==> src/rtl/subblock_reader.sv <==
// Drains three subblock FIFOs in lock-step and serialises each q0,q1,q2 triple onto a
// valid/ready byte stream. Define SUBBLOCK_PARITY_EN to append a 3-byte XOR trailer per frame.
module subblock_reader #(
    parameter int unsigned BYTES_SHORT = 132,
    parameter int unsigned BYTES_LONG  = 768
) (
    input  logic       clk,
    input  logic       reset,
    input  logic       computation_done,
    input  logic       length_out,
    input  logic [7:0] q0,
    input  logic [7:0] q1,
    input  logic [7:0] q2,
    output logic       rdreq_subblock,
    output logic [7:0] out_data,
    output logic       out_valid,
    input  logic       out_ready,
    output logic       frame_start,
    output logic       frame_end,
    output logic       busy,
    output logic       frame_done
);

    localparam logic [9:0] CntShort = 10'(BYTES_SHORT);
    localparam logic [9:0] CntLong  = 10'(BYTES_LONG);

    typedef enum logic [3:0] {
        StIdle, StReq, StCapt, StE0, StE1, StE2,
`ifdef SUBBLOCK_PARITY_EN
        StPar0, StPar1, StPar2,
`endif
        StDone
    } state_e;

    state_e     state_q, state_d;
    logic [9:0] cnt_q, cnt_d;
    logic       len_q, len_d;
    logic [7:0] h0_q, h0_d, h1_q, h1_d, h2_q, h2_d;
`ifdef SUBBLOCK_PARITY_EN
    logic [7:0] p0_q, p0_d, p1_q, p1_d, p2_q, p2_d;
`endif

    // The triple now in E0..E2 is the last one of the frame.
    logic last_triple;
    assign last_triple = (cnt_q <= 10'd1);

    always_ff @(posedge clk or posedge reset) begin
        if (reset) begin
            state_q <= StIdle;
            cnt_q   <= '0;
            len_q   <= 1'b0;
            h0_q    <= '0;
            h1_q    <= '0;
            h2_q    <= '0;
`ifdef SUBBLOCK_PARITY_EN
            p0_q    <= '0;
            p1_q    <= '0;
            p2_q    <= '0;
`endif
        end else begin
            state_q <= state_d;
            cnt_q   <= cnt_d;
            len_q   <= len_d;
            h0_q    <= h0_d;
            h1_q    <= h1_d;
            h2_q    <= h2_d;
`ifdef SUBBLOCK_PARITY_EN
            p0_q    <= p0_d;
            p1_q    <= p1_d;
            p2_q    <= p2_d;
`endif
        end
    end

    always_comb begin
        state_d = state_q;
        cnt_d   = cnt_q;
        len_d   = len_q;
        h0_d    = h0_q;
        h1_d    = h1_q;
        h2_d    = h2_q;
`ifdef SUBBLOCK_PARITY_EN
        p0_d    = p0_q;
        p1_d    = p1_q;
        p2_d    = p2_q;
`endif
        unique case (state_q)
            StIdle: begin
                if (computation_done) begin
                    len_d   = length_out;
                    cnt_d   = length_out ? CntLong : CntShort;
`ifdef SUBBLOCK_PARITY_EN
                    p0_d    = '0;
                    p1_d    = '0;
                    p2_d    = '0;
`endif
                    state_d = StReq;
                end
            end
            StReq: state_d = StCapt;
            StCapt: begin
                // FIFO data appears one cycle after the read strobe.
                h0_d    = q0;
                h1_d    = q1;
                h2_d    = q2;
`ifdef SUBBLOCK_PARITY_EN
                p0_d    = p0_q ^ q0;
                p1_d    = p1_q ^ q1;
                p2_d    = p2_q ^ q2;
`endif
                state_d = StE0;
            end
            StE0: if (out_ready) state_d = StE1;
            StE1: if (out_ready) state_d = StE2;
            StE2: begin
                if (out_ready) begin
                    if (cnt_q != 10'd0) cnt_d = cnt_q - 10'd1;
`ifdef SUBBLOCK_PARITY_EN
                    state_d = last_triple ? StPar0 : StReq;
`else
                    state_d = last_triple ? StDone : StReq;
`endif
                end
            end
`ifdef SUBBLOCK_PARITY_EN
            StPar0: if (out_ready) state_d = StPar1;
            StPar1: if (out_ready) state_d = StPar2;
            StPar2: if (out_ready) state_d = StDone;
`endif
            StDone: state_d = StIdle;
            default: state_d = StIdle;
        endcase
    end

    always_comb begin
        rdreq_subblock = 1'b0;
        out_data       = '0;
        out_valid      = 1'b0;
        frame_start    = 1'b0;
        frame_end      = 1'b0;
        frame_done     = 1'b0;
        busy           = (state_q != StIdle) && (state_q != StDone);
        unique case (state_q)
            StReq: rdreq_subblock = 1'b1;
            StE0: begin
                out_valid   = 1'b1;
                out_data    = h0_q;
                // Counter is still at its load value only during the first triple.
                frame_start = (cnt_q == (len_q ? CntLong : CntShort));
            end
            StE1: begin
                out_valid = 1'b1;
                out_data  = h1_q;
            end
            StE2: begin
                out_valid = 1'b1;
                out_data  = h2_q;
`ifndef SUBBLOCK_PARITY_EN
                frame_end = last_triple;
`endif
            end
`ifdef SUBBLOCK_PARITY_EN
            StPar0: begin
                out_valid = 1'b1;
                out_data  = p0_q;
            end
            StPar1: begin
                out_valid = 1'b1;
                out_data  = p1_q;
            end
            StPar2: begin
                out_valid = 1'b1;
                out_data  = p2_q;
                frame_end = 1'b1;
            end
`endif
            StDone: frame_done = 1'b1;
            default: ;
        endcase
    end

endmodule

==> config.mk <==
export PLATFORM = asap7
export DESIGN_NAME = subblock_reader
export DESIGN_NICKNAME = d
export VERILOG_FILES = /design/src/rtl/subblock_reader.sv
export SDC_FILE = /design/constraint.sdc
export NUM_CORES = 1
export LEC_CHECK = 0
export BUFFER_PORTS_ARGS = -buffer_cell BUFx4_ASAP7_75t_R
export CORE_UTILIZATION = 56
export CORNER = WC
export DETAILED_ROUTE_END_ITERATION = 10
export GPL_TIMING_DRIVEN = 1
export PLACE_DENSITY = 0.78
export SETUP_SLACK_MARGIN = 30.0
export SLEW_MARGIN = 5
export SYNTH_ARGS = -nofsm -noshare
export SYNTH_HDL_FRONTEND = slang
export SYNTH_SLANG_ARGS = --single-unit
export TNS_END_PERCENT = 30
==> constraint.sdc <==
# times in ps, capacitances in fF
create_clock -name clk -period 535 [get_ports clk]
set_clock_uncertainty 15 [all_clocks]
set_input_delay 107 -clock clk [delete_from_list [all_inputs] [get_ports clk]]
set_output_delay 107 -clock clk [all_outputs]
set_load 1 [all_outputs]
==> metrics.md <==
| Metric | Value |
|---|---|
| Commonest non-fill, non-tap cells in the layout | `BUFx4, DFFASRHQNx1, TIEHIx1, OA21x2, NAND2x1` |
| Int Power | `272 uW` |
| Mapped Area | `31.3 um2` |
| HP Start | `q0[7]` |
| Port bufs | `42` |
| CP required | `413 ps` |
| Seq cells post-synth | `38` |
| CTS buffer count | `5` |
| Placer's final routability congestion estimate | `0.546` |
| Worst Setup SP | `cnt_q[5]` |
| Crit path capture type | `primary output` |
| HPWL after DPL | `422 um` |
| Final setup TNS | `0 ps` |
| DIE HEIGHT | `9.47 um` |
| Tcrit/Tclk final | `97.3%` |
| Top-area cell type share of the netlist area | `46.1%` |
| Filler cells | `281` |
| Final worst path period need | `520 ps` |
| Fin area | `40.4 um2` |
| Status | `finished, final reports clean` |
| M3 Wirelength | `309 um` |
| R2R Path Start | `state_q[0]` |
| Max Cap Viol | `0` |
| Gr usage total | `8.61%` |
| P_leak | `0.427 uW` |
| ANT nets after route | `0` |
| Final cell count without fillers | `367` |
| DR WL/cell | `1.61 um` |
| Clock Latency Late Sink | `81 ps` |
| DP Cell Count | `343` |
| Power density cells | `10700 nW/um2` |
| Max frequency | `1920 MHz` |
| Power share of the combinational group | `57.8%` |
| Via density | `6.45` |
| RSZ-0062 raised after global routing | `true` |
| Distinct cells, synth | `30` |
| Min Hold Slack | `45.0 ps` |
| Synth-to-Final Area Change | `29.4%` |
| DR vias | `2368` |
| Final Hold Fails | `0` |
| Die X-Extent | `9.47 um` |
| Number of hold buffers added after cts | `0` |
| Clk pwr share | `9.5%` |
| Sequential power share | `32.8%` |
| CTS Buffer Depth | `2` |
| Total Wirelength | `591 um` |
| Post-synthesis cell count | `216` |
| Rows | `27` |
| Most common cell after layout, fill and taps aside | `BUFx4` |
| Drt drc | `0` |
| CP Launch Type | `flop` |
| Crit path kind | `reg2out` |
| Total net switching power | `159 uW` |
| Crit path DAT | `398 ps` |
| Crit path setup slack, layout | `14.5 ps` |
| CTS tree | `done` |
| Cell Area, Placed | `38.1 um2` |
| Global-route wire length before repair | `983 um` |
| CP max FO | `3` |
| Sequential share of the synthesized area | `46.1%` |
| TritonCTS Sinks | `38` |
| Die area | `89.7 um2` |
| Mean post-synth cell area | `0.145 um2` |
| DR iter-0 viols | `30` |
| N_diodes | `0` |
| Ranking of synthesized cells by area | `DFFASRHQNx1, OA21x2, NAND2x1` |
| Worst hold path stage count | `2` |
| Fin. max-slew vios | `0` |
| Post-place setup slack | `64.6 ps` |
| M2 Routed Length | `196 um` |
| Sw Ratio | `36.9%` |
| Gr ovfl total | `0` |
| Peak supply drop | `2.72 mV` |
| Initial DRT Pass Iterations | `4` |
| Final nets | `341` |
| Worst slew margin | `21.5%` |
| Ports | `43` |
| H-tree levels | `2` |
| Starting density of the core | `58.0%` |
| Share of cells above drive strength 1 | `44.1%` |
| Core Region | `53.9 um2` |
| HP Class | `in2reg` |
| Largest net degree at the start of global routing | `49` |
| Yosys top cell by area | `DFFASRHQNx1` |
| Slew @ Worst Pin | `251 ps` |
| Synth warn | `1` |
| Wire length on M4 | `66 um` |
| Root buf cell | `BUFx2` |
| Reg2reg path depth | `6` |
| Final setup viols | `0` |
| Clk pin slew, worst setup/hold paths | `59 ps` |
| Vias in the first global route | `2362` |
## worst paths after layout
kind / endpoint / slack (ps)
max: frame_end / 15
min: h0_q[7] / 45
max reg2reg: cnt_q[6] / 69
min reg2reg: h2_q[2] / 85
max in group asynchronous: h0_q[4] / 367
min in group asynchronous: cnt_q[5] / 76
## critical path: stages (launching register included)
cell and delay [ps]:
DFFASRHQNx1 101, AND3x2 52, AND4x2 54, AND4x2 54, AND2x2 33, BUFx6f 23
## cells in the mapped netlist (all sizes together)
library cell and instances:
AND2 12, AND3 9, AND4 8, AND5 1, AO21 17, AO221 1
AO32 2, AOI21 2, AOI22 1, BUF 14, DFFASRHQN 38, INV 13
NAND2 32, NOR2 2, OA21 36, OA211 1, OA22 1, OAI21 3
OAI22 10, OR2 3, OR3 7, OR4 1, TIEHI 1, XNOR2 1
## routing by layer
metal  global-route usage (%)  share of wire, %  vias to the layer above
M1                          -                 -                      901
M2                       16.9                33                     1280
M3                       18.8                52                      158
M4                       3.84                11                       29
M5                       2.37               3.2                        0
M6                          0                 0                        0
M7                          0                 0                        -
## state kept, by name (all words and copies together) (netlist names)
signal,flops
cnt_q,10
h0_q,8
len_q,1
state_q,3
h1_q,8
h2_q,8
## power by group through the flow
stage               sequential, uW  clock, uW  combinational, uW
finish                         142       41.0                250
CTS                            141       41.4                248
global route                   144       43.6                261
floorplan                      141          0                191
global placement               146          0                225
detailed placement             147          0                226
## what timing repair did
action                                  in CTS  in global routing
cloned                                       0                  0
setup buffers                               15                  1
endpoints found under the setup margin      12                 12
resized for setup                           12                  1
pin swaps                                    3                  3
## stage by stage
| step | power [uW] | util, % |
|---|---|---|
| after floorplan | 333 | - |
| after global placement | 371 | 70.7 |
| after detailed placement | 373 | 70.7 |
| after CTS | 430 | 74.8 |
| after global routing | 448 | 75.0 |
| final | 432 | 75.0 |
## cell families (layout without fill, tap and decap cells)
group	after synthesis	count (layout)	share of synthesized area (%)
AOI/OAI and AO/OA	74	74	25.6
DFF	38	38	46.1
xor gates and xnor gates	1	1	0.560
and+or+nand+nor	75	75	21.7
other	1	38	0.140
buffers and inverters	27	87	5.92
## layout make-up
cell class	count	area, um2	area share (%)
repair buffers	66	6.36	15.7
clock buffers	7	0.744	1.84
flip-flops and latches	38	14.4	35.6
tie cells	38	1.66	4.11
multi-input cells	150	15.0	37.1
clock inverters	1	0.0875	0.216
well taps	54	1.57	3.89
inverters	13	0.627	1.55
No activity file was read; power rests on OpenSTA's default activity.
